$ cat config.mk
export PLATFORM = ihp-sg13g2
export DESIGN_NAME = pcq_fu_clk_seq_flat
export DESIGN_NICKNAME = d
export VERILOG_FILES = /design/src/rtl/pcq_fu_clk_seq_if.sv /design/src/rtl/pcq_fu_clk_seq.sv /design/src/flat_wrapper.sv
export SDC_FILE = /design/constraint.sdc
export NUM_CORES = 1
export LEC_CHECK = 0
export BUFFER_PORTS_ARGS = -buffer_cell sg13g2_buf_2
export CORE_AREA = 18 18 81 84
export CTS_CLUSTER_DIAMETER = 120
export DETAILED_ROUTE_END_ITERATION = 8
export DIE_AREA = 0 0 99 102
export PLACE_DENSITY = 0.77
export SYNTH_ARGS = -nofsm -noshare
export SYNTH_HDL_FRONTEND = slang
export SYNTH_SLANG_ARGS = --single-unit
$ cat constraint.sdc
create_clock -name nclk -period 2.8 [get_ports nclk]
set_input_delay 0.28 -clock nclk [delete_from_list [all_inputs] [get_ports nclk]]
set_output_delay 0.28 -clock nclk [all_outputs]
set_load 0.01 [all_outputs]
$ cat src/rtl/pcq_fu_clk_seq_if.sv
// rtl/pcq_fu_clk_seq_if.sv - request/status and FU clock-control bundle for pcq_fu_clk_seq
// master drives requests and observes controls; slave is the sequencer side.
interface pcq_fu_clk_seq_if;
  logic       ct_start_req;
  logic       ct_stop_req;
  logic       ct_scan_req;
  logic       ct_fce_req;
  logic       ct_slp_keep;
  logic       ct_busy;
  logic       ct_running;
  logic       ct_done;
  logic       ct_err;
  logic       pc_fu_gptr_sl_thold_3;
  logic       pc_fu_cfg_sl_thold_3;
  logic       pc_fu_repr_sl_thold_3;
  logic       pc_fu_time_sl_thold_3;
  logic       pc_fu_abst_sl_thold_3;
  logic       pc_fu_ary_nsl_thold_3;
  logic [0:1] pc_fu_func_sl_thold_3;
  logic [0:1] pc_fu_func_slp_sl_thold_3;
  logic [0:1] pc_fu_sg_3;
  logic       pc_fu_fce_3;

  modport master (
    output ct_start_req, ct_stop_req, ct_scan_req, ct_fce_req, ct_slp_keep,
    input  ct_busy, ct_running, ct_done, ct_err,
    input  pc_fu_gptr_sl_thold_3, pc_fu_cfg_sl_thold_3, pc_fu_repr_sl_thold_3,
    input  pc_fu_time_sl_thold_3, pc_fu_abst_sl_thold_3, pc_fu_ary_nsl_thold_3,
    input  pc_fu_func_sl_thold_3, pc_fu_func_slp_sl_thold_3, pc_fu_sg_3, pc_fu_fce_3
  );

  modport slave (
    input  ct_start_req, ct_stop_req, ct_scan_req, ct_fce_req, ct_slp_keep,
    output ct_busy, ct_running, ct_done, ct_err,
    output pc_fu_gptr_sl_thold_3, pc_fu_cfg_sl_thold_3, pc_fu_repr_sl_thold_3,
    output pc_fu_time_sl_thold_3, pc_fu_abst_sl_thold_3, pc_fu_ary_nsl_thold_3,
    output pc_fu_func_sl_thold_3, pc_fu_func_slp_sl_thold_3, pc_fu_sg_3, pc_fu_fce_3
  );
endinterface

$ cat src/rtl/pcq_fu_clk_seq.sv
// rtl/pcq_fu_clk_seq.sv - staged FU clock ramp up/down sequencer with sg/fce gating
// Optional feature macro: FU_SEQ_SLP_KEEP_EN (honour ct_slp_keep at stop accept).
`ifndef NCLK_WIDTH
`define NCLK_WIDTH 2
`endif
module pcq_fu_clk_seq #(
  parameter int GAP_CYCLES = 4
) (
  input  logic [0:`NCLK_WIDTH-1] nclk,
  pcq_fu_clk_seq_if.slave        bus
);
  typedef enum logic [1:0] {STOPPED, RAMP_UP, RUNNING, RAMP_DN} state_e;
  localparam logic [3:0] GAP_LD = 4'(GAP_CYCLES - 1);

  logic       clk, rst;
  state_e     state_q;
  logic [1:0] stage_q;
  logic [3:0] gap_q;
  logic [3:0] hold_q;
  logic       slp_hold_q;
  logic       busy_q, running_q, done_q, err_q;
  logic       scan_prev_q, sg_q, fce_q;
  logic       start_req, stop_req, keep_in, scan_rise;
  logic       sg_d, fce_d, err_d;

  assign clk       = nclk[0];
  assign rst       = nclk[1];
  assign start_req = bus.ct_start_req;
  assign stop_req  = bus.ct_stop_req;

`ifdef FU_SEQ_SLP_KEEP_EN
  assign keep_in = bus.ct_slp_keep;
`else
  logic unused_slp_keep;
  assign unused_slp_keep = bus.ct_slp_keep;
  assign keep_in = 1'b0;
`endif

  // sg may only rise while stopped but drops as soon as the request drops
  assign scan_rise = bus.ct_scan_req & ~scan_prev_q;
  assign sg_d      = bus.ct_scan_req & (sg_q | (state_q == STOPPED));
  assign fce_d     = bus.ct_fce_req & sg_d;
  assign err_d     = (busy_q & (start_req | stop_req))
                   | ((state_q == STOPPED) & (stop_req | (start_req & sg_q)))
                   | ((state_q == RUNNING) & start_req & ~stop_req)
                   | ((state_q != STOPPED) & scan_rise);

  always_ff @(posedge clk) begin
    if (rst) begin
      state_q     <= STOPPED;
      stage_q     <= 2'd0;
      gap_q       <= 4'd0;
      hold_q      <= 4'hf;
      slp_hold_q  <= 1'b1;
      busy_q      <= 1'b0;
      running_q   <= 1'b0;
      done_q      <= 1'b0;
      err_q       <= 1'b0;
      scan_prev_q <= 1'b0;
      sg_q        <= 1'b0;
      fce_q       <= 1'b0;
    end else begin
      done_q      <= 1'b0;
      err_q       <= err_d;
      scan_prev_q <= bus.ct_scan_req;
      sg_q        <= sg_d;
      fce_q       <= fce_d;
      case (state_q)
        STOPPED: begin
          if (start_req && !stop_req && !sg_q) begin
            state_q   <= RAMP_UP;
            busy_q    <= 1'b1;
            stage_q   <= 2'd0;
            gap_q     <= GAP_LD;
            hold_q[0] <= 1'b0;
          end
        end
        RAMP_UP: begin
          if (gap_q != 4'd0) begin
            gap_q <= gap_q - 4'd1;
          end else if (stage_q == 2'd3) begin
            state_q   <= RUNNING;
            busy_q    <= 1'b0;
            running_q <= 1'b1;
            done_q    <= 1'b1;
          end else begin
            stage_q                  <= stage_q + 2'd1;
            hold_q[stage_q + 2'd1]   <= 1'b0;
            gap_q                    <= GAP_LD;
            if (stage_q == 2'd2) slp_hold_q <= 1'b0;
          end
        end
        RUNNING: begin
          if (stop_req) begin
            state_q    <= RAMP_DN;
            busy_q     <= 1'b1;
            running_q  <= 1'b0;
            stage_q    <= 2'd3;
            gap_q      <= GAP_LD;
            hold_q[3]  <= 1'b1;
            // a kept sleep domain simply never gets its hold re-asserted
            slp_hold_q <= ~keep_in;
          end
        end
        RAMP_DN: begin
          if (gap_q != 4'd0) begin
            gap_q <= gap_q - 4'd1;
          end else if (stage_q == 2'd0) begin
            state_q <= STOPPED;
            busy_q  <= 1'b0;
            done_q  <= 1'b1;
          end else begin
            stage_q                <= stage_q - 2'd1;
            hold_q[stage_q - 2'd1] <= 1'b1;
            gap_q                  <= GAP_LD;
          end
        end
        default: state_q <= STOPPED;
      endcase
    end
  end

  assign bus.ct_busy                   = busy_q;
  assign bus.ct_running                = running_q;
  assign bus.ct_done                   = done_q;
  assign bus.ct_err                    = err_q;
  assign bus.pc_fu_gptr_sl_thold_3     = hold_q[0];
  assign bus.pc_fu_cfg_sl_thold_3      = hold_q[1];
  assign bus.pc_fu_repr_sl_thold_3     = hold_q[1];
  assign bus.pc_fu_time_sl_thold_3     = hold_q[2];
  assign bus.pc_fu_abst_sl_thold_3     = hold_q[2];
  assign bus.pc_fu_ary_nsl_thold_3     = hold_q[2];
  assign bus.pc_fu_func_sl_thold_3     = {2{hold_q[3]}};
  assign bus.pc_fu_func_slp_sl_thold_3 = {2{slp_hold_q}};
  assign bus.pc_fu_sg_3                = {2{sg_q}};
  assign bus.pc_fu_fce_3               = fce_q;
endmodule

$ cat src/flat_wrapper.sv
// flat-port wrapper written by rule: the top's interface ports become plain ports
module pcq_fu_clk_seq_flat 
#(
  parameter int GAP_CYCLES = 4
)
  (nclk, bus_ct_start_req, bus_ct_stop_req, bus_ct_scan_req, bus_ct_fce_req, bus_ct_slp_keep, bus_ct_busy, bus_ct_running, bus_ct_done, bus_ct_err, bus_pc_fu_gptr_sl_thold_3, bus_pc_fu_cfg_sl_thold_3, bus_pc_fu_repr_sl_thold_3, bus_pc_fu_time_sl_thold_3, bus_pc_fu_abst_sl_thold_3, bus_pc_fu_ary_nsl_thold_3, bus_pc_fu_func_sl_thold_3, bus_pc_fu_func_slp_sl_thold_3, bus_pc_fu_sg_3, bus_pc_fu_fce_3);
  pcq_fu_clk_seq_if bus_i ();
  input  logic [0:`NCLK_WIDTH-1] nclk;
  input wire logic [$bits(bus_i.ct_start_req)-1:0] bus_ct_start_req;
  input wire logic [$bits(bus_i.ct_stop_req)-1:0] bus_ct_stop_req;
  input wire logic [$bits(bus_i.ct_scan_req)-1:0] bus_ct_scan_req;
  input wire logic [$bits(bus_i.ct_fce_req)-1:0] bus_ct_fce_req;
  input wire logic [$bits(bus_i.ct_slp_keep)-1:0] bus_ct_slp_keep;
  output wire logic [$bits(bus_i.ct_busy)-1:0] bus_ct_busy;
  output wire logic [$bits(bus_i.ct_running)-1:0] bus_ct_running;
  output wire logic [$bits(bus_i.ct_done)-1:0] bus_ct_done;
  output wire logic [$bits(bus_i.ct_err)-1:0] bus_ct_err;
  output wire logic [$bits(bus_i.pc_fu_gptr_sl_thold_3)-1:0] bus_pc_fu_gptr_sl_thold_3;
  output wire logic [$bits(bus_i.pc_fu_cfg_sl_thold_3)-1:0] bus_pc_fu_cfg_sl_thold_3;
  output wire logic [$bits(bus_i.pc_fu_repr_sl_thold_3)-1:0] bus_pc_fu_repr_sl_thold_3;
  output wire logic [$bits(bus_i.pc_fu_time_sl_thold_3)-1:0] bus_pc_fu_time_sl_thold_3;
  output wire logic [$bits(bus_i.pc_fu_abst_sl_thold_3)-1:0] bus_pc_fu_abst_sl_thold_3;
  output wire logic [$bits(bus_i.pc_fu_ary_nsl_thold_3)-1:0] bus_pc_fu_ary_nsl_thold_3;
  output wire logic [$bits(bus_i.pc_fu_func_sl_thold_3)-1:0] bus_pc_fu_func_sl_thold_3;
  output wire logic [$bits(bus_i.pc_fu_func_slp_sl_thold_3)-1:0] bus_pc_fu_func_slp_sl_thold_3;
  output wire logic [$bits(bus_i.pc_fu_sg_3)-1:0] bus_pc_fu_sg_3;
  output wire logic [$bits(bus_i.pc_fu_fce_3)-1:0] bus_pc_fu_fce_3;
  assign bus_i.ct_start_req = bus_ct_start_req;
  assign bus_i.ct_stop_req = bus_ct_stop_req;
  assign bus_i.ct_scan_req = bus_ct_scan_req;
  assign bus_i.ct_fce_req = bus_ct_fce_req;
  assign bus_i.ct_slp_keep = bus_ct_slp_keep;
  assign bus_ct_busy = bus_i.ct_busy;
  assign bus_ct_running = bus_i.ct_running;
  assign bus_ct_done = bus_i.ct_done;
  assign bus_ct_err = bus_i.ct_err;
  assign bus_pc_fu_gptr_sl_thold_3 = bus_i.pc_fu_gptr_sl_thold_3;
  assign bus_pc_fu_cfg_sl_thold_3 = bus_i.pc_fu_cfg_sl_thold_3;
  assign bus_pc_fu_repr_sl_thold_3 = bus_i.pc_fu_repr_sl_thold_3;
  assign bus_pc_fu_time_sl_thold_3 = bus_i.pc_fu_time_sl_thold_3;
  assign bus_pc_fu_abst_sl_thold_3 = bus_i.pc_fu_abst_sl_thold_3;
  assign bus_pc_fu_ary_nsl_thold_3 = bus_i.pc_fu_ary_nsl_thold_3;
  assign bus_pc_fu_func_sl_thold_3 = bus_i.pc_fu_func_sl_thold_3;
  assign bus_pc_fu_func_slp_sl_thold_3 = bus_i.pc_fu_func_slp_sl_thold_3;
  assign bus_pc_fu_sg_3 = bus_i.pc_fu_sg_3;
  assign bus_pc_fu_fce_3 = bus_i.pc_fu_fce_3;
  pcq_fu_clk_seq #(.GAP_CYCLES(GAP_CYCLES)) u_core (.nclk(nclk), .bus(bus_i));
endmodule
* Word-level counts from Yosys, hierarchy flattened
Cells that the tools add are included.
** Storage, ports and cells
- Register bits :: 20
- Bits in latches :: 0
- Memory bits (writable) :: 0
- Bits in read-only memories :: 0
- Word-level logic and storage cells :: 131
- Memories :: 0
** Operators by class
- Add/sub/neg operators :: 3
- Multiply operators :: 0
- Divide/modulo/power cells :: 0
- $lt $le $gt $ge :: 4
- Eq/ne operators :: 16
- Shifts and indexed selects :: 0
- Muxes and demuxes :: 52
- Bitwise operators :: 20
- Reduce and logical (&&, ||, !) cells :: 22
** Operator list (number)
- $mux 4 :: 10
- $reduce_and 6->1 :: 4
- $mux 2 :: 11
- $mux 1 :: 19
- $pmux 2 s4 :: 2
- $pmux 4 s4 :: 1
- $ne 2x2->1 const B :: 6
- $reduce_and 5->1 :: 2
- $and 1x1->1 :: 9
- $eq 2x2->1 const B :: 4
- $reduce_and 4->1 :: 2
- $lt 2x3->1 const B :: 2
- $ne 2x1->1 const B :: 3
- $ne 3x2->1 const B :: 2
- $or 1x1->1 :: 6
- $pmux 1 s2 :: 3
- $pmux 1 s3 :: 2
- $reduce_bool 2->1 :: 3
- $reduce_bool 3->1 :: 2
- $and 4x4->4 :: 1
- $demux 1 s2 :: 2
- $ge 2x1->1 const B :: 2
- $logic_and 1x1->1 :: 4
- $logic_not 2->1 :: 2
- 11 further kinds :: 13

* Longest topological paths before layout
Gate-level depths: netlist of the first run.
- Depth in word-level cells :: 10
- Depth in mapped cells :: 7
- Mapped depth without buffers :: 5

* Least setup slack after synthesis of the first run
OpenSTA, ideal clock, no wires.
- Path type :: reg2reg
- From :: register u_core.gap_q[1]
- To :: register u_core.hold_q[2]
- Arrival :: 914 ps
- Data required time :: 2681 ps
- Setup slack :: 1767 ps
- Stages on the path, launching flop included :: 6
- Path buffers :: 0
- Cells stage by stage :: dfrbpq_1 or4_1 nor2_2 and2_2 mux2_1 a21o_1
** On the way
- Word-level cells in the longest chain between the ends :: 3
- Elaborated cells between the ends (all ways) :: 4
** RTL lines
- from (decl) :: line pcq_fu_clk_seq.sv:18 : logic [3:0] gap_q;
- from (signal assigned) :: line pcq_fu_clk_seq.sv:80 : gap_q <= gap_q - 4'd1;
- from (signal assigned) :: line pcq_fu_clk_seq.sv:107 : gap_q <= gap_q - 4'd1;
- $reduce_bool 4->1 (*) :: line pcq_fu_clk_seq.sv:79, pcq_fu_clk_seq.sv:106
- $ne 2x2->1 (no source line)
- $reduce_and 5->1 (no source line) (*)
- to (signal assigned) :: line pcq_fu_clk_seq.sv:53 : hold_q <= 4'hf;
- to (signal, indexed assignment) :: line pcq_fu_clk_seq.sv:88 : hold_q[stage_q + 2'd1] <= 1'b0;
- to (signal, indexed assignment) :: line pcq_fu_clk_seq.sv:114 : hold_q[stage_q - 2'd1] <= 1'b1;
- to (decl) :: line pcq_fu_clk_seq.sv:19 : logic [3:0] hold_q;
Mark *: on every way between the ends. The rest lies on a longest branch, timed or not.
A chain may end at the register's enable or synchronous reset.

==> results.ini, run 1 <==
[detailed_routing]
final_antenna_net_count=0
viasPerCell=5.46
via_count=972
avgRoutedWirePerCell_um=20.3
drt_iter0_drc=80
first_pass_iters=4
drc=0
wirelength_mm=3.62

[pwr]
p_leak_nw=107
power_density_nw_per_um2=409
ir_worst_vdd_uv=2910

[sta]
setup-violations-final=0
worstMarginPinSlew_ns=0.294
holdWs_ns=0.0571
slew_viol_final=0
relSlewSlack_pct=88.3
drv_fanout=0
hold_viol_final=0
finClkSkew_ns=0.00284
rsz0062_at_grt=no
tns_ns=0

[synthesis]
syn_area_per_cell_um2=15.6
synth_area_um2=1970
synth_cell_types=27
ys.flop_type=dfrbpq_1
synth_top_area_share_pct=47.2
synth-seq-area-share_pct=47.2
yosys_warnings=1
netlist_instances=126
synthTopCellsByArea=dfrbpq_1 (47%), a21oi_1 (5.5%), o21ai_1 (4.6%)
yosysTopAreaCell=dfrbpq_1
ys_seq_elements=19

[placement]
port_buffers=21
place_inst=156
dp_hpwl_mm=2.57
place_congestion=0.494
placed_area_um2=2190

[layout]
num-fill-cells=242
ff_latch_area_um2=931
drive_gt1_share_pct=23.6
final_util_pct=59.2
diodes=0
multiInputGateArea_um2=856
syn_to_final_growth_pct=20.5
nNetsFinal=181
instances_no_fill=178
final_area_um2=2380

[grt]
grt_max_degree=9
track_usage_pct=6.24
overflow=0
grt_pass1_vias=987
grt_pass1_wl_mm=6.11
antenna_found_initial=0

[setup_path]
cp_data_arrival_time_ns=2.10
required_ns=2.88
cp_slowest_cell=buf_2
crit_family=buffers and inverters
critical_path_class=clock port to flop
cp_common_cell=buf_2
critPathMaxStageDelay_ns=0.10
path_max_fanout=5
path_cells=buf_2 -> buf_2 -> nor2b_1 -> buf_2 -> buf_2 -> nor2b_1 -> buf_2 -> buf_2 -> and2_1
startpoint_type=clock port
critPathBufInv=6
crit_path_end_kind=flop

[die]
core-area_um2=4010
well_tap_count=0
die-area_um2=10100
num_rows=17
initial_core_util_pct=49.1
die_h_um=102
die_w_um=99
num_io_pins=24

[hold_path]
hold_class=clock port to flop

[cts]
clkTransAtPathRegs_ns=0.05
cts_setup_buffers=0
ctsResizeCount=0
cts_tree=done
clk_latency_ns=0.19
hold_buffers=0

[job]
drv_cap=0

[outcome]
status=complete, no violations

final cells by class:
type | instances | share of cell area (%)
flip-flops and latches | 19 | 39.2
multi-input cells | 86 | 36.1
repair buffers | 27 | 9.85
clock buffers | 21 | 7.72
tie cells | 19 | 5.81
inverters | 5 | 1.15
clock inverters | 1 | 0.229
cell usage in the layout (no fill, tap or decap):
cell      instances
nor2b_1           7
a21o_1            7
a22oi_1           3
nand2_1           5
or4_1             1
o21ai_1          10
mux2_1            3
or2_1             1
and2_1            2
a221oi_1          3
nand2b_1          4
or2_2             1
and2_2            1
tiehi            19
nor2_2            1
nand3_1           4
inv_1             6
buf_2            38
dfrbpq_1         19
a21oi_1          12
nor3_1            5
nor2_1           10
nand2b_2          1
nand3b_1          2
nor4_1            3
buf_1            10
worst register-to-register path: cells and delay by family (launching register included):
| family | cells | stage delay, ns |
|---|---|---|
| simple gates | 2 | 0.34 |
| flops | 1 | 0.22 |
| buf+inv | 1 | 0.16 |
| compound gates | 3 | 0.37 |
synthesized netlist by cell type, types with 3 or more instances:
cell type  count
a21oi_1       12
nor4_1         3
buf_1         12
nor2b_1        7
nand2_1        5
o21ai_1       10
dfrbpq_1      19
nor3_1         5
a22oi_1        3
nand3_1        4
a221oi_1       3
nand2b_1       4
mux2_1         3
a21o_1         7
inv_1          5
nor2_1        10
stage by stage:
step / setup slack, ns / power, mW
CTS: 0.789 / 0.973
detailed placement: 1.05 / 0.733
global placement: 1.05 / 0.727
floorplan: 0.916 / 0.724
finish: 0.784 / 0.970
global route: 0.747 / 1.04
cell families (layout without fill, tap and decap cells):
family | count (synthesis) | after routing | synth area share (%)
and+or+nand+nor | 48 | 48 | 22.2
AOI/OAI and AO/OA | 35 | 35 | 18.5
buffers and inverters | 20 | 54 | 8.93
DFF | 19 | 19 | 47.2
muxes | 3 | 3 | 2.76
other | 1 | 19 | 0.368
power by group:
| part | internal [mW] | switching (mW) |
|---|---|---|
| clock | 0.148 | 0.136 |
| sequential | 0.446 | 0.0319 |
| combinational | 0.0926 | 0.116 |
registers in the layout (all words and copies together) (netlist names):
name,count
u_core.gap_q,4
u_core.hold_q,4
u_core.stage_q,2
u_core.bus.ct_busy,1
u_core.bus.ct_done,1
u_core.bus.ct_err,1
u_core.bus.ct_running,1
u_core.bus.pc_fu_fce_3,1
u_core.scan_prev_q,1
u_core.sg_q,1
u_core.slp_hold_q,1
u_core.state_q,1
metal layers:
| metal | GRT usage [%] | wire [um] |
|---|---|---|
| Metal2 | 16.4 | 2000 |
| Metal3 | 9.29 | 1510 |
| Metal4 | 0 | 99 |
| Metal5 | 0 | 0 |
final timing paths:
kind                                        from                                end  slack (ns)  depth (start not counted)
setup / recovery                         nclk[1]  u_core.bus.pc_fu_fce_3$_SDFF_PP0_        0.78                          9
hold / removal                           nclk[1]       u_core.gap_q[0]$_SDFFE_PP0P_        0.06                          3
setup reg to reg  u_core.stage_q[1]$_SDFFE_PP0P_     u_core.stage_q[0]$_SDFFE_PP0P_        1.59                          6
hold reg to reg     u_core.gap_q[3]$_SDFFE_PP0P_       u_core.gap_q[3]$_SDFFE_PP0P_        0.32                          2
No activity file was read; power rests on OpenSTA's default activity.
==> run 2, diff against run 1 <==
--- a/config.mk
+++ b/config.mk
@@ -6,11 +6,10 @@
 export NUM_CORES = 1
 export LEC_CHECK = 0
 export BUFFER_PORTS_ARGS = -buffer_cell sg13g2_buf_2
-export CORE_AREA = 18 18 81 84
+export CORE_UTILIZATION = 49
 export CTS_CLUSTER_DIAMETER = 120
 export DETAILED_ROUTE_END_ITERATION = 8
-export DIE_AREA = 0 0 99 102
-export PLACE_DENSITY = 0.77
+export PLACE_DENSITY = 0.78
 export SYNTH_ARGS = -nofsm -noshare
 export SYNTH_HDL_FRONTEND = slang
 export SYNTH_SLANG_ARGS = --single-unit
==> constraint.sdc (replaced) <==
create_clock -name nclk -period 1.8 [get_ports nclk]
set_input_delay 0.18 -clock nclk [delete_from_list [all_inputs] [get_ports nclk]]
set_output_delay 0.18 -clock nclk [all_outputs]
set_load 0.01 [all_outputs]
==> results.ini, run 2 (synthesis gave the netlist of run 1 again) <==
[outcome]
status=complete, no violations  ; unchanged

[grt]
antenna_found_initial=0  ; unchanged
grt_pass1_wl_mm=5.83  ; was 6.11 mm
track_usage_pct=6.29  ; was 6.24%
grt_max_degree=9  ; unchanged
grt_pass1_vias=977  ; was 987
overflow=0  ; unchanged

[placement]
place_inst=156  ; unchanged
port_buffers=21  ; unchanged
place_congestion=0.479  ; was 0.494
placed_area_um2=2190  ; unchanged
place_ws_ns=0.549  ; was 1.05 ns
dp_hpwl_mm=2.56  ; was 2.57 mm

[cts]
cts_setup_buffers=0  ; unchanged
clkTransAtPathRegs_ns=0.06  ; was 0.05 ns
hold_buffers=0  ; unchanged
ctsResizeCount=0  ; unchanged
clk_latency_ns=0.19  ; about the same
cts_tree=done  ; unchanged

[detailed_routing]
drt_iter0_drc=146  ; was 80
final_antenna_net_count=0  ; unchanged
viasPerCell=5.52  ; was 5.46
avgRoutedWirePerCell_um=20.5  ; was 20.3 um
via_count=982  ; was 972
wirelength_mm=3.65  ; was 3.62 mm
first_pass_iters=6  ; was 4
drc=0  ; unchanged

[die]
num_io_pins=24  ; unchanged
die_w_um=98.4  ; was 99 um
core-area_um2=3800  ; was 4010 um2
initial_core_util_pct=51.8  ; was 49.1%
num_rows=16  ; was 17
die_h_um=98.4  ; was 102 um
die-area_um2=9690  ; was 10100 um2
well_tap_count=0  ; unchanged

[setup_path]
r2r_end=u_core.hold_q[2]$_SDFFE_PP1P_  ; was u_core.stage_q[0]$_SDFFE_PP0P_
cp_slowest_cell=buf_2  ; unchanged
startpoint_type=clock port  ; unchanged
path_max_fanout=5  ; unchanged
critical_path_class=clock port to flop  ; unchanged
rr_startpoint=u_core.gap_q[2]$_SDFFE_PP0P_  ; was u_core.stage_q[1]$_SDFFE_PP0P_
path_cells=buf_2 -> buf_2 -> nor2b_1 -> buf_2 -> buf_2 -> nor2b_1 -> buf_2 -> buf_2 -> and2_1  ; unchanged
r2r_cells=5  ; was 6
crit_path_end=u_core.bus.pc_fu_fce_3$_SDFF_PP0_  ; unchanged
rrSetupSlack_ns=0.62  ; was 1.59 ns
critPathMaxStageDelay_ns=0.10  ; about the same
cp-startpoint=nclk[1]  ; unchanged
crit_path_end_kind=flop  ; unchanged
cp_common_cell=buf_2  ; unchanged
required_ns=1.88  ; was 2.88 ns
cp_data_arrival_time_ns=1.62  ; was 2.10 ns

[layout]
final_util_pct=62.8  ; was 59.2%
syn_to_final_growth_pct=21.2  ; was 20.5%
instances_no_fill=178  ; unchanged
largest_registers=u_core.gap_q x4, u_core.hold_q x4, u_core.stage_q x2  ; unchanged
num-fill-cells=217  ; was 242
drive_gt1_share_pct=24.2  ; was 23.6%
nNetsFinal=181  ; unchanged
final_common_cell=buf_2  ; unchanged
final_cell_mix=buf_2 (37), dfrbpq_1 (19), tiehi (19)  ; was buf_2 (38), dfrbpq_1 (19), tiehi (19)
final_area_um2=2390  ; was 2380 um2
diodes=0  ; unchanged

[sta]
slew_viol_final=0  ; unchanged
rsz0062_at_grt=no  ; unchanged
tns_ns=0  ; unchanged
relSlewSlack_pct=88.6  ; was 88.3%
hold_viol_final=0  ; unchanged
drv_fanout=0  ; unchanged
setup_slack_ns=0.256  ; was 0.784 ns
setup-violations-final=0  ; unchanged
finClkSkew_ns=0.00804  ; was 0.00284 ns
worstMarginPinSlew_ns=0.285  ; was 0.294 ns
holdWs_ns=0.0547  ; was 0.0571 ns

[job]
drv_cap=0  ; unchanged

[pwr]
ir_worst_vdd_uv=3840  ; was 2910 uV
power_density_nw_per_um2=643  ; was 409 nW/um2
p_leak_nw=96.0  ; was 107 nW
total_power_mw=1.54  ; was 970 uW

[hold_path]
hold_class=clock port to flop  ; unchanged

-- run 2: changes by cell type in the layout (fill, tap and decap cells not counted) --
cell	delta
buf_1	-1
buf_2	-1
buf_4	+2
-- run 2: final cells by class --
| class | instances | area (um2) | area share (%) |
|---|---|---|---|
| Clock buffer | 21 | 196 | 8.21 |
| Multi-Input combinational cell | 86 | 856 | 35.9 |
| Timing Repair Buffer | 27 | 234 | 9.80 |
| Sequential cell | 19 | 931 | 39.0 |
| Tie cell | 19 | 138 | 5.78 |
| Clock inverter | 1 | 5.44 | 0.228 |
| Inverter | 5 | 27.2 | 1.14 |
-- run 2: worst min path at each step --
stage | from | endpoint | slack, ns | depth (start not counted)
6_report | nclk[1] | u_core.gap_q[2]$_SDFFE_PP0P_ | 0.05 | 3
2_1_floorplan | nclk[1] | u_core.scan_prev_q$_SDFF_PP0_ | 0.21 | 2
4_1_cts | nclk[1] | u_core.state_q[1]$_SDFFE_PP0P_ | 0.05 | 3
3_3_place_gp | nclk[1] | u_core.gap_q[0]$_SDFFE_PP0P_ | 0.05 | 1
3_5_place_dp | nclk[1] | u_core.gap_q[0]$_SDFFE_PP0P_ | 0.05 | 1
5_1_grt | nclk[1] | u_core.state_q[1]$_SDFFE_PP0P_ | 0.06 | 3
-- run 2: power breakdown --
| group | internal [mW] | switching [mW] | total [mW] |
|---|---|---|---|
| Clock | 0.254 | 0.212 | 0.466 |
| Combinational | 0.144 | 0.184 | 0.328 |
| Sequential | 0.693 | 0.0489 | 0.742 |
-- run 2: critical path: cells and delay by family --
family	cells	cell delay, ns
buffers and inverters	6	0.49
AND/OR/NAND/NOR	3	0.23
-- run 2: layer usage --
| layer | vias up | track usage [%] | wire length [um] |
|---|---|---|---|
| Metal1 | 523 | - | - |
| Metal2 | 410 | 16.5 | 1890 |
| Metal3 | 47 | 9.40 | 1500 |
| Metal4 | 2 | 0.207 | 228 |
| Metal5 | - | 0 | 28 |
